**config.mk**
```make
export PLATFORM = asap7
export DESIGN_NAME = lspc_timer
export DESIGN_NICKNAME = d
export VERILOG_FILES = /design/src/rtl/lspc_timer.sv
export SDC_FILE = /design/constraint.sdc
export NUM_CORES = 1
export LEC_CHECK = 0
export ABC_AREA = 1
export BUFFER_PORTS_ARGS = -buffer_cell BUFx2_ASAP7_75t_R
export CELL_PAD_IN_SITES_DETAIL_PLACEMENT = 1
export CELL_PAD_IN_SITES_GLOBAL_PLACEMENT = 1
export CORE_ASPECT_RATIO = 0.8
export CORE_UTILIZATION = 49
export CORNER = TC
export DETAILED_ROUTE_END_ITERATION = 6
export PLACE_DENSITY_LB_ADDON = 0.05
export SLEW_MARGIN = 20
export SYNTH_ARGS = -nofsm -noshare
export SYNTH_HDL_FRONTEND = slang
export SYNTH_SLANG_ARGS = --single-unit
```
**constraint.sdc**
```tcl
# times in ps, capacitances in fF
create_clock -name CLK -period 395 [get_ports CLK]
set_input_delay 39.5 -clock CLK [delete_from_list [all_inputs] [get_ports CLK]]
set_output_delay 39.5 -clock CLK [all_outputs]
set_load 2 [all_outputs]
```
**src/rtl/lspc_timer.sv**
```systemverilog
// Programmable raster down-counter that raises a short TIMER_IRQ pulse on expiry.
// Optional border-line stall is compiled in when the TIMER_STOP_EN macro is defined.
module lspc_timer #(
    parameter int CNT_WIDTH = 32,
    parameter int PULSE_LEN = 1
) (
    input  logic        CLK,
    input  logic        RESET,
    input  logic        PIXEL_EN,
    input  logic        REG_WR_HI,
    input  logic        REG_WR_LO,
    input  logic        MODE_WR,
    input  logic [15:0] DATA_IN,
    input  logic        VBLANK_START,
    input  logic        LINE_BORDER,
    output logic        TIMER_IRQ,
    output logic        CNT_ZERO
);

    logic [CNT_WIDTH-1:0] reload_reg, reload_next;
    logic [CNT_WIDTH-1:0] cnt_reg, cnt_next;
    logic                 irq_en_reg, reload_wr_reg, reload_vbl_reg, reload_zero_reg;
    logic [2:0]           pulse_cnt_reg, pulse_cnt_next;
    logic                 stall;
    logic                 expiry;

`ifdef TIMER_STOP_EN
    logic stop_en_reg;

    always_ff @(posedge CLK) begin
        if (RESET) begin
            stop_en_reg <= 1'b0;
        end else if (MODE_WR) begin
            stop_en_reg <= DATA_IN[8];
        end
    end

    assign stall = stop_en_reg & LINE_BORDER;
`else
    logic unused_line_border;

    assign unused_line_border = LINE_BORDER;
    assign stall = 1'b0;
`endif

    always_ff @(posedge CLK) begin
        if (RESET) begin
            irq_en_reg      <= 1'b0;
            reload_wr_reg   <= 1'b0;
            reload_vbl_reg  <= 1'b0;
            reload_zero_reg <= 1'b0;
        end else if (MODE_WR) begin
            irq_en_reg      <= DATA_IN[4];
            reload_wr_reg   <= DATA_IN[5];
            reload_vbl_reg  <= DATA_IN[6];
            reload_zero_reg <= DATA_IN[7];
        end
    end

    // reload_next is the value after this cycle's writes, so a same-cycle HI+LO load sees both halves.
    always_comb begin
        reload_next = reload_reg;
        if (REG_WR_HI) begin
            reload_next[CNT_WIDTH-1:16] = DATA_IN[CNT_WIDTH-17:0];
        end
        if (REG_WR_LO) begin
            reload_next[15:0] = DATA_IN;
        end
    end

    assign CNT_ZERO = (cnt_reg == '0);

    // Loads take priority over ticking and swallow any expiry in the same cycle.
    always_comb begin
        cnt_next = cnt_reg;
        expiry   = 1'b0;
        if (REG_WR_LO && reload_wr_reg) begin
            cnt_next = reload_next;
        end else if (VBLANK_START && reload_vbl_reg) begin
            cnt_next = reload_reg;
        end else if (PIXEL_EN && !stall) begin
            if (CNT_ZERO) begin
                expiry   = 1'b1;
                cnt_next = reload_zero_reg ? reload_reg : '1;
            end else begin
                cnt_next = cnt_reg - 1'b1;
            end
        end
    end

    // A fresh expiry restarts the pulse length, so back-to-back expiries keep TIMER_IRQ high.
    always_comb begin
        pulse_cnt_next = pulse_cnt_reg;
        if (expiry && irq_en_reg) begin
            pulse_cnt_next = 3'(PULSE_LEN);
        end else if (pulse_cnt_reg != 3'd0) begin
            pulse_cnt_next = pulse_cnt_reg - 3'd1;
        end
    end

    always_ff @(posedge CLK) begin
        if (RESET) begin
            reload_reg    <= '0;
            cnt_reg       <= '0;
            pulse_cnt_reg <= 3'd0;
        end else begin
            reload_reg    <= reload_next;
            cnt_reg       <= cnt_next;
            pulse_cnt_reg <= pulse_cnt_next;
        end
    end

    assign TIMER_IRQ = (pulse_cnt_reg != 3'd0);

endmodule
```
==> results of run 1 <==
[how the worst max path moves through the flow]
stage | cells after the start | start | end | slack, ps
global route | 7 | cnt_reg[0] | CNT_ZERO | 5
detailed placement | 8 | REG_WR_LO | cnt_reg[17] | 37
CTS | 7 | cnt_reg[0] | CNT_ZERO | 16
global placement | 8 | REG_WR_LO | cnt_reg[23] | 44
floorplan | 10 | cnt_reg[0] | cnt_reg[13] | 83
finish | 7 | cnt_reg[0] | CNT_ZERO | 20
[worst register-to-register path, stage by stage, from the launching register on]
cell and delay [ps]:
DFFHQNx1 84, NOR2x1 37, INVx2 48, AND3x1 45
INVx1 73, OA22x2 51, AOI21x1 12
[where the power goes]
part / switching [µW] / internal (µW) / total, µW
Clock: 82.0 / 103 / 185
Combinational: 127 / 96.1 / 223
Sequential: 22.6 / 234 / 257
[cell families after synthesis]
group	Yosys count	synth area share, %
xor gates and xnor gates	15	3.420
buffers and inverters	90	7.254
and+or+nand+nor	204	27.44
AOI/OAI and AO/OA	218	32.46
DFF	71	29.43
[cell type report]
class / instances / area share, %
tap: 78 / 2.993
sequential: 71 / 27.26
inverter: 60 / 3.568
multi-input combinational: 437 / 58.60
clock inverter: 2 / 0.2302
clock buffer: 14 / 2.686
timing repair buffer: 45 / 4.661
[timing repair]
action	CTS	global route
setup endpoints to repair	0	1
hold buffers	4	3
hold endpoints to repair	4	3
resized for setup	0	1
[cells in the final DEF (no fill, tap or decap)]
cell type  count
AND2x2        18
AND3x1        16
AND4x1        13
AO21x1        77
AO221x1        1
AOI211x1       1
AOI21x1       62
BUFx10         3
BUFx2         32
BUFx24         1
BUFx3         13
BUFx4          9
BUFx6f         1
DFFHQNx1      70
DFFHQNx2       1
INVx1         56
INVx2          3
INVx3          1
INVx4          1
INVx5          1
NAND2x1       63
NAND2x2        5
NAND3x1        6
NAND3x2        1
NOR2x1        73
NOR2x2         2
NOR3x1         3
OA211x2        4
OA21x2        38
OA22x2         4
OAI21x1       31
OR3x1          4
XNOR2x2        8
XOR2x2         7
[per-layer routing]
| metal | vias to the layer above | track usage, % | share of wire, % |
|---|---|---|---|
| M3 | 245 | 21.02 | 46 |
| M7 | - | 0 | 0 |
| M1 | 2043 | - | - |
| M5 | 0 | 2.221 | 1.5 |
| M4 | 25 | 2.687 | 9.2 |
| M6 | 0 | 0 | 0 |
| M2 | 3007 | 27.86 | 43 |
[through the flow]
step	power [µW]	util [%]	cells
after floorplan	455.6	-	598
after CTS	666.0	53.95	704
after detailed placement	485.6	52.16	684
final	665.0	54.12	707
after global routing	686.1	54.12	707
after global placement	482.5	52.16	684
==> implementation parameters, run 1 <==
Parameter                              Value

Setup path
  Data arrival time of the worst path ... 335 ps
  Critical Path Most Common Cell ... NAND2x2
  Slack of the worst reg-to-reg path ... 30 ps
  Critical Path Sink Type ... primary output
  Crit Path Max Fanout ... 8
  Worst Path Required ... 356 ps
  CP Class ... reg -> out
  Crit path buffers/inverters ... 1
  Dominant delay contributor by cell family on the critical path ... simple AND/OR/NAND/NOR gates
  Startpoint Class ... flip-flop
  Critical path cell sequence ... NAND2x2, NOR2x2, NAND2x2, NOR2x2, NAND2x2, NOR2x1, BUFx2
  Launch instance of the worst register-to-register path ... reload_wr_reg
  Worst reg2reg path depth ... 6
  Delay of the slowest critical-path stage ... 79 ps
  Critical-path cell with the highest stage delay ... DFFHQNx2
  Endpoint of the worst register-to-register path ... cnt_reg[17]

Synthesis
  Avg Synthesized Cell Area ... 0.1176 µm²
  Asr flop ratio synth ... 0%
  Cells taking the most area after synthesis ... DFFHQNx1 (29%), AOI21x1 (10%), AO21x1 (9.6%)
  Nets in the synthesized netlist ... 622
  Commonest cells post-synth ... AO21x1 (77), NOR2x1 (73), DFFHQNx1 (71)
  Yosys Warn Count ... 1
  Sequential share of the synthesized area ... 29.43%
  Primary flip-flop cell chosen by synthesis mapping ... DFFHQNx1
  Mapped cell area ... 70.35 µm²
  Dominant cell type by area after synthesis ... DFFHQNx1
  Count of cell types in the netlist ... 29
  Number of standard cells after synthesis ... 598
  Post-synthesis register bit count ... 71
  Most frequent cell after synthesis ... AO21x1
  Area share of the largest cell type after synthesis ... 29.43%

Routing
  Final routed DRC violation total ... 0
  Vias post-DR ... 5,320
  Routed Antenna Nets ... 0
  Post-DR vias/cell ... 7.525
  Average routed wire per standard cell ... 2.465 µm
  Detailed-routing wirelength on M2 ... 752 µm
  Drt pass-1 iters ... 4
  Routed M4 length ... 160 µm
  M3 wire len ... 803 µm
  Total detailed-routing wirelength ... 1743 µm
  Initial drt markers ... 96

Placed design
  Instance area after placement ... 73.26 µm²
  DPL Wire Length ... 1285 µm
  Post-place setup slack ... 37.42 ps
  Number of buffer cells added on primary ports ... 24
  Final GP Congestion ... 0.5710

Outcome
  Outcome ... finished clean

STA
  Final cycle utilization of the critical path ... 94.83%
  Max Clock Skew ... 6.104 ps
  Achievable clock frequency ... 2670 MHz
  Unrepaired setup endpoints after global routing ... no
  Number of max-slew violations in the final report ... 0
  Post-layout min period ... 374.6 ps
  Number of endpoints with negative hold slack in the final report ... 0
  Actual slew at the worst max-slew pin ... 190.2 ps
  Setup TNS ... 0 ps
  Max-Slew Margin vs Limit ... 40.56%
  Number of setup violations in the final report ... 0
  Worst Slack Setup Final ... 20.44 ps
  Minimum hold slack ... 8.101 ps

Floorplan
  Initial cell density of the core ... 50.09%
  Total number of placement rows ... 39
  Io pins ... 26
  Core footprint ... 140.4 µm²
  Width of the die ... 15.40 µm
  Die Y ... 12.72 µm
  Die Outline Area ... 195.8 µm²

Global routing
  Overall fraction of global-route tracks in use ... 11.03%
  Vias in the first global route ... 5,002
  Gr ovfl total ... 0
  Largest net degree at the start of global routing ... 37
  Wire length of the first global-routing pass ... 2692 µm

Clocking
  Maximum level of the CTS H-tree ... 3
  CTS clk-pin slew, worst paths ... 26 ps
  Buffer count from post-CTS setup fixing ... 0
  Clock tree from TritonCTS ... done
  Insertion delay to the later sink of the worst-skew pair ... 67 ps
  # clock sinks ... 71
  Clock Root Buffer ... BUFx4
  Cts bufs inserted ... 9
  Maximum clock insertion buffer count ... 2

Layout
  Syn-to-layout area delta ... 8.041%
  Total area of multi-input combinational cells ... 44.54 µm²
  Layout filler cell count ... 1,025
  Design area ... 76.01 µm²
  FF+latch area ... 20.72 µm²
  Fin nets ... 648
  Share of layout cells above drive strength 1 ... 24.32%
  Diodes inserted ... 0

Power
  Power Dens Cells ... 8749 nW/µm²
  Leakage power ... 0.06088 µW
  Maximum VDD drop ... 2.372 mV

Hold path
  Hold_sp ... DATA_IN[13]
  Hold Crit Depth ... 3
  Worst Hold Path EP ... reload_reg[13]
  Worst min path class ... in -> reg

Run
  Count of max-cap constraint violations ... 0
Power figures use the tool's default switching activity.
==> run 2, diff against run 1 <==
--- a/config.mk
+++ b/config.mk
@@ -12,6 +12,7 @@
 export CORE_ASPECT_RATIO = 0.8
 export CORE_UTILIZATION = 49
 export CORNER = TC
+export CTS_BUF_LIST = BUFx16f_ASAP7_75t_R
 export DETAILED_ROUTE_END_ITERATION = 6
 export PLACE_DENSITY_LB_ADDON = 0.05
 export SLEW_MARGIN = 20
==> implementation parameters, run 2 (same netlist as run 1, synthesis figures left out) <==
Parameter                              Value

STA
  Achievable clock frequency ... 2733 MHz
  Number of setup violations in the final report ... 0
  Max-Slew Margin vs Limit ... 41.12%
  Max Clock Skew ... 4.647 ps
  Number of endpoints with negative hold slack in the final report ... 0
  Number of max-slew violations in the final report ... 0
  Actual slew at the worst max-slew pin ... 188.4 ps
  Unrepaired setup endpoints after global routing ... no
  Post-layout min period ... 365.9 ps
  Setup TNS ... 0 ps
  Final cycle utilization of the critical path ... 92.63%

Global routing
  Vias in the first global route ... 5,018
  Gr ovfl total ... 0
  Wire length of the first global-routing pass ... 2692 µm
  Largest net degree at the start of global routing ... 37
  Overall fraction of global-route tracks in use ... 11.01%

Setup path
  Worst Path Required ... 424 ps
  Crit Path Max Fanout ... 22
  Startpoint Class ... flip-flop
  Critical Path Sink Type ... flip-flop
  Start point of the critical path ... reload_wr_reg
  Data arrival time of the worst path ... 395 ps
  CP Class ... reg -> reg
  Launch instance of the worst register-to-register path ... reload_wr_reg

Routing
  Final routed DRC violation total ... 0
  Initial drt markers ... 98
  Average routed wire per standard cell ... 2.513 µm
  Vias post-DR ... 5,292
  Post-DR vias/cell ... 7.560
  Routed M4 length ... 146 µm
  Highest routed layer ... M5
  Total detailed-routing wirelength ... 1759 µm
  Routed Antenna Nets ... 0
  M3 wire len ... 823 µm
  Detailed-routing wirelength on M2 ... 764 µm
  Drt pass-1 iters ... 3

Power
  Logic gate share of total power ... 29.3%
  P_sw ... 249.5 µW
  Final Power ... 760.4 µW
  Power Dens Cells ... 9893 nW/µm²
  Portion of total power attributed to the clock network ... 36.5%
  Internal power summed over all cells ... 510.8 µW
  Relative contribution of sequential cells to total power ... 34.2%
  Leakage power ... 0.06287 µW
  Fraction of power spent switching nets ... 32.82%
  Maximum VDD drop ... 3.518 mV

Layout
  FF+latch area ... 20.70 µm²
  Most common cell after layout, fill and taps aside ... AO21x1
  Total area of multi-input combinational cells ... 44.54 µm²
  Layout filler cell count ... 1,017
  Post-Layout Cell Count ... 700
  Share of layout cells above drive strength 1 ... 23.15%
  Commonest cells after routing, fill and taps aside ... AO21x1 (77), NOR2x1 (73), DFFHQNx1 (71)
  Fin nets ... 641
  Syn-to-layout area delta ... 9.264%
  Diodes inserted ... 0
  Utilization after layout ... 54.73%

Placed design
  Number of buffer cells added on primary ports ... 24
  Cells after DPL ... 684
  DPL Wire Length ... 1285 µm
  Final GP Congestion ... 0.5710

Clocking
  Cts bufs inserted ... 9
  Maximum clock insertion buffer count ... 2
  Buffer count from post-CTS setup fixing ... 0
  Clock tree from TritonCTS ... done
  Hold buffer count at CTS ... 0
  CTS clk-pin slew, worst paths ... 12 ps
  Clock Root Buffer ... BUFx16f
  Number of instances resized during post-cts repair ... 0
  Insertion delay to the later sink of the worst-skew pair ... 48 ps
  # clock sinks ... 71
  Maximum level of the CTS H-tree ... 3

Hold path
  Worst min path class ... in -> reg
  Hold_sp ... DATA_IN[12]

Run
  Count of max-cap constraint violations ... 0

Floorplan
  Io pins ... 26
  Die Outline Area ... 195.8 µm²
  Total number of placement rows ... 39
  Width of the die ... 15.40 µm
  Initial cell density of the core ... 50.09%
  Die Y ... 12.72 µm
  Core footprint ... 140.4 µm²

Outcome
  Outcome ... finished clean
## run 2: changes by cell type in the layout (fill, tap and decap cells not counted)
cell and change:
BUFx16f +10, INVx2 +3, BUFx24 -1, BUFx4 -9, BUFx10 -3, INVx1 +1
BUFx2 -8, DFFHQNx1 +1, DFFHQNx2 -1
## run 2: worst paths after layout
path	endpoint	slack [ps]	cells past startpoint
worst min register to register	pulse_cnt_reg[2]	57	1
worst min-delay path	reload_reg[12]	21	3
worst max register to register	cnt_reg[25]	29	6
worst max-delay path	cnt_reg[25]	29	6
## run 2: power by group through the flow
stage | logic, µW | registers (µW) | clock network, µW
after global routing | 232 | 261 | 288
after floorplan | 195 | 261 | 0
final | 223 | 260 | 277
after CTS | 222 | 260 | 280
after detailed placement | 221 | 265 | 0
after global placement | 218 | 265 | 0
## run 2: area by class of cell
type,instances,area share [%]
timing repair buffer,38,3.945
sequential,71,26.93
clock buffer,10,4.173
inverter,60,3.528
tap,78,2.959
clock inverter,6,0.5121
multi-input combinational,437,57.95
## run 2: worst max-delay path, stage by stage (launching register included)
cell      delay, ps
DFFHQNx1         81
NOR2x1           38
INVx2            50
AND3x1           42
INVx1            72
OA22x2           49
AOI21x1          12
## run 2: layer usage
metal | vias up | GRT usage, %
M7 | - | 0
M6 | 0 | 0
M5 | 0 | 2.158
M4 | 23 | 2.469
M3 | 233 | 21.30
M2 | 3007 | 27.66
M1 | 2029 | -
## run 2: through the flow
step / hold WS [ps] / setup slack [ps] / instance area, µm²
floorplan: 48.58 / 82.53 / 70.35
global placement: 54.70 / 43.80 / 73.26
detailed placement: 56.92 / 37.42 / 73.26
CTS: 19.00 / 37.04 / 76.87
global route: 19.99 / 19.83 / 76.87
finish: 21.00 / 29.11 / 76.87
==> run 3, diff against run 2 <==
--- a/config.mk
+++ b/config.mk
@@ -14,6 +14,7 @@
 export CORNER = TC
 export CTS_BUF_LIST = BUFx16f_ASAP7_75t_R
 export DETAILED_ROUTE_END_ITERATION = 6
+export MAX_ROUTING_LAYER = M5
 export PLACE_DENSITY_LB_ADDON = 0.05
 export SLEW_MARGIN = 20
 export SYNTH_ARGS = -nofsm -noshare
==> implementation parameters, run 3 (same netlist as run 1, synthesis figures left out) <==
Parameter                              Value

Outcome
  Outcome ... finished clean

Global routing
  Gr ovfl total ... 0
  Overall fraction of global-route tracks in use ... 14.46%
  Largest net degree at the start of global routing ... 37
  Wire length of the first global-routing pass ... 2719 µm
  Vias in the first global route ... 5,082

Setup path
  Startpoint Class ... flip-flop
  Launch instance of the worst register-to-register path ... reload_wr_reg
  Data arrival time of the worst path ... 393 ps
  Critical Path Sink Type ... flip-flop
  Critical-path cell with the highest stage delay ... DFFHQNx1
  Worst reg2reg path depth ... 6
  Endpoint of the worst register-to-register path ... cnt_reg[23]
  Critical path cell sequence ... NOR2x1, INVx2, AND3x1, INVx1, OA22x2, AOI21x1
  Crit path buffers/inverters ... 2
  Start point of the critical path ... reload_wr_reg
  Crit Path Max Fanout ... 22
  CP Class ... reg -> reg
  Dominant delay contributor by cell family on the critical path ... buffers and inverters
  Delay of the slowest critical-path stage ... 80 ps
  Slack of the worst reg-to-reg path ... 31 ps
  Worst Path Required ... 424 ps
  Crit path to ... cnt_reg[23]
  Cell depth of the worst setup path ... 6

STA
  Final cycle utilization of the critical path ... 92.11%
  Max Clock Skew ... 4.310 ps
  Max-Slew Margin vs Limit ... 39.91%
  Achievable clock frequency ... 2749 MHz
  Number of endpoints with negative hold slack in the final report ... 0
  Number of max-slew violations in the final report ... 0
  Post-layout min period ... 363.8 ps
  Setup TNS ... 0 ps
  Number of setup violations in the final report ... 0
  Unrepaired setup endpoints after global routing ... no
  Actual slew at the worst max-slew pin ... 192.3 ps

Floorplan
  Initial cell density of the core ... 50.09%
  Width of the die ... 15.40 µm
  Core footprint ... 140.4 µm²
  Die Outline Area ... 195.8 µm²
  Total number of placement rows ... 39
  Io pins ... 26
  Die Y ... 12.72 µm

Clocking
  Maximum level of the CTS H-tree ... 3
  Clock Root Buffer ... BUFx16f
  Insertion delay to the later sink of the worst-skew pair ... 48 ps
  # clock sinks ... 71
  CTS clk-pin slew, worst paths ... 11 ps
  Buffer count from post-CTS setup fixing ... 0
  Number of instances resized during post-cts repair ... 0
  Hold buffer count at CTS ... 0
  Cts bufs inserted ... 9
  Clock tree from TritonCTS ... done
  Maximum clock insertion buffer count ... 2

Layout
  Diodes inserted ... 0
  Syn-to-layout area delta ... 9.118%
  Fin nets ... 641
  Utilization after layout ... 54.66%
  Most common cell after layout, fill and taps aside ... AO21x1
  Total area of multi-input combinational cells ... 44.54 µm²
  Layout filler cell count ... 1,033
  FF+latch area ... 20.70 µm²
  Commonest cells after routing, fill and taps aside ... AO21x1 (77), NOR2x1 (73), DFFHQNx1 (71)
  Share of layout cells above drive strength 1 ... 23.19%

Placed design
  Final GP Congestion ... 0.6473
  Number of buffer cells added on primary ports ... 24
  DPL Wire Length ... 1287 µm

Routing
  Routed Antenna Nets ... 0
  Drt pass-1 iters ... 3
  Average routed wire per standard cell ... 2.505 µm
  Total detailed-routing wirelength ... 1751 µm
  Initial drt markers ... 84
  Post-DR vias/cell ... 7.644
  Vias post-DR ... 5,343
  Final routed DRC violation total ... 0

Power
  Internal power summed over all cells ... 509.1 µW
  Leakage power ... 0.06274 µW
  Logic gate share of total power ... 29.5%
  P_sw ... 246.9 µW
  Portion of total power attributed to the clock network ... 36.1%
  Fraction of power spent switching nets ... 32.66%
  Power Dens Cells ... 9850 nW/µm²
  Maximum VDD drop ... 3.157 mV
  Relative contribution of sequential cells to total power ... 34.4%

Run
  Count of max-cap constraint violations ... 0

Hold path
  Worst min path class ... in -> reg
run 3: cell count changes in the layout (fill, tap and decap cells not counted):
cell | previous run | this run
INVx3 | 1 | 0
INVx1 | 57 | 56
INVx2 | 6 | 8
INVx5 | 1 | 0
run 3: stage by stage:
| step | power (µW) | setup slack [ps] | std cells | area [µm²] | hold WS [ps] |
|---|---|---|---|---|---|
| 2_1_floorplan | 455.6 | 82.53 | 598 | 70.35 | 48.58 |
| 3_3_place_gp | 482.5 | 43.73 | 684 | 73.26 | 54.70 |
| 3_5_place_dp | 486.0 | 35.89 | 684 | 73.26 | 56.93 |
| 4_1_cts | 757.6 | 33.59 | 699 | 76.76 | 18.91 |
| 5_1_grt | 776.6 | 17.05 | 699 | 76.76 | 21.55 |
| 6_report | 756.1 | 31.18 | 699 | 76.76 | 21.42 |
run 3: final cells by class:
cell class	count	area share (%)
Multi-Input combinational cell	437	58.02
Sequential cell	71	26.97
Clock buffer	10	4.179
Timing Repair Buffer	38	3.951
Inverter	60	3.533
Tap cell	78	2.963
Clock inverter	5	0.3799
run 3: worst reg2reg max path, stage delays in order (launching register included):
cell and delay, ps:
DFFHQNx1 80, NOR2x1 37, INVx2 50, AND3x1 43, INVx1 72, OA22x2 52, AOI21x1 12
run 3: power groups by stage:
stage | Combinational (µW) | Sequential, µW | Clock (µW)
2_1_floorplan | 195 | 261 | 0
3_3_place_gp | 218 | 265 | 0
3_5_place_dp | 221 | 265 | 0
4_1_cts | 222 | 260 | 275
5_1_grt | 232 | 261 | 283
6_report | 223 | 260 | 273
run 3: layer usage:
layer / global-route usage, % / vias to the layer above / wire [µm]
M1: - / 2028 / -
M2: 27.99 / 3039 / 783
M3: 21.71 / 252 / 819
M4: 2.529 / 24 / 126
M5: 1.655 / 0 / 22
M6: - / 0 / 0
M7: - / - / 0
run 3: worst min-delay path by stage:
stage / slack [ps] / end / cells after the start / from
floorplan: 49 / cnt_reg[1] / 2 / DATA_IN[1]
global route: 22 / reload_reg[11] / 3 / DATA_IN[11]
detailed placement: 57 / pulse_cnt_reg[2] / 1 / pulse_cnt_reg[2]
global placement: 55 / pulse_cnt_reg[2] / 1 / pulse_cnt_reg[2]
CTS: 19 / cnt_reg[1] / 3 / DATA_IN[1]
finish: 21 / reload_reg[11] / 3 / DATA_IN[11]
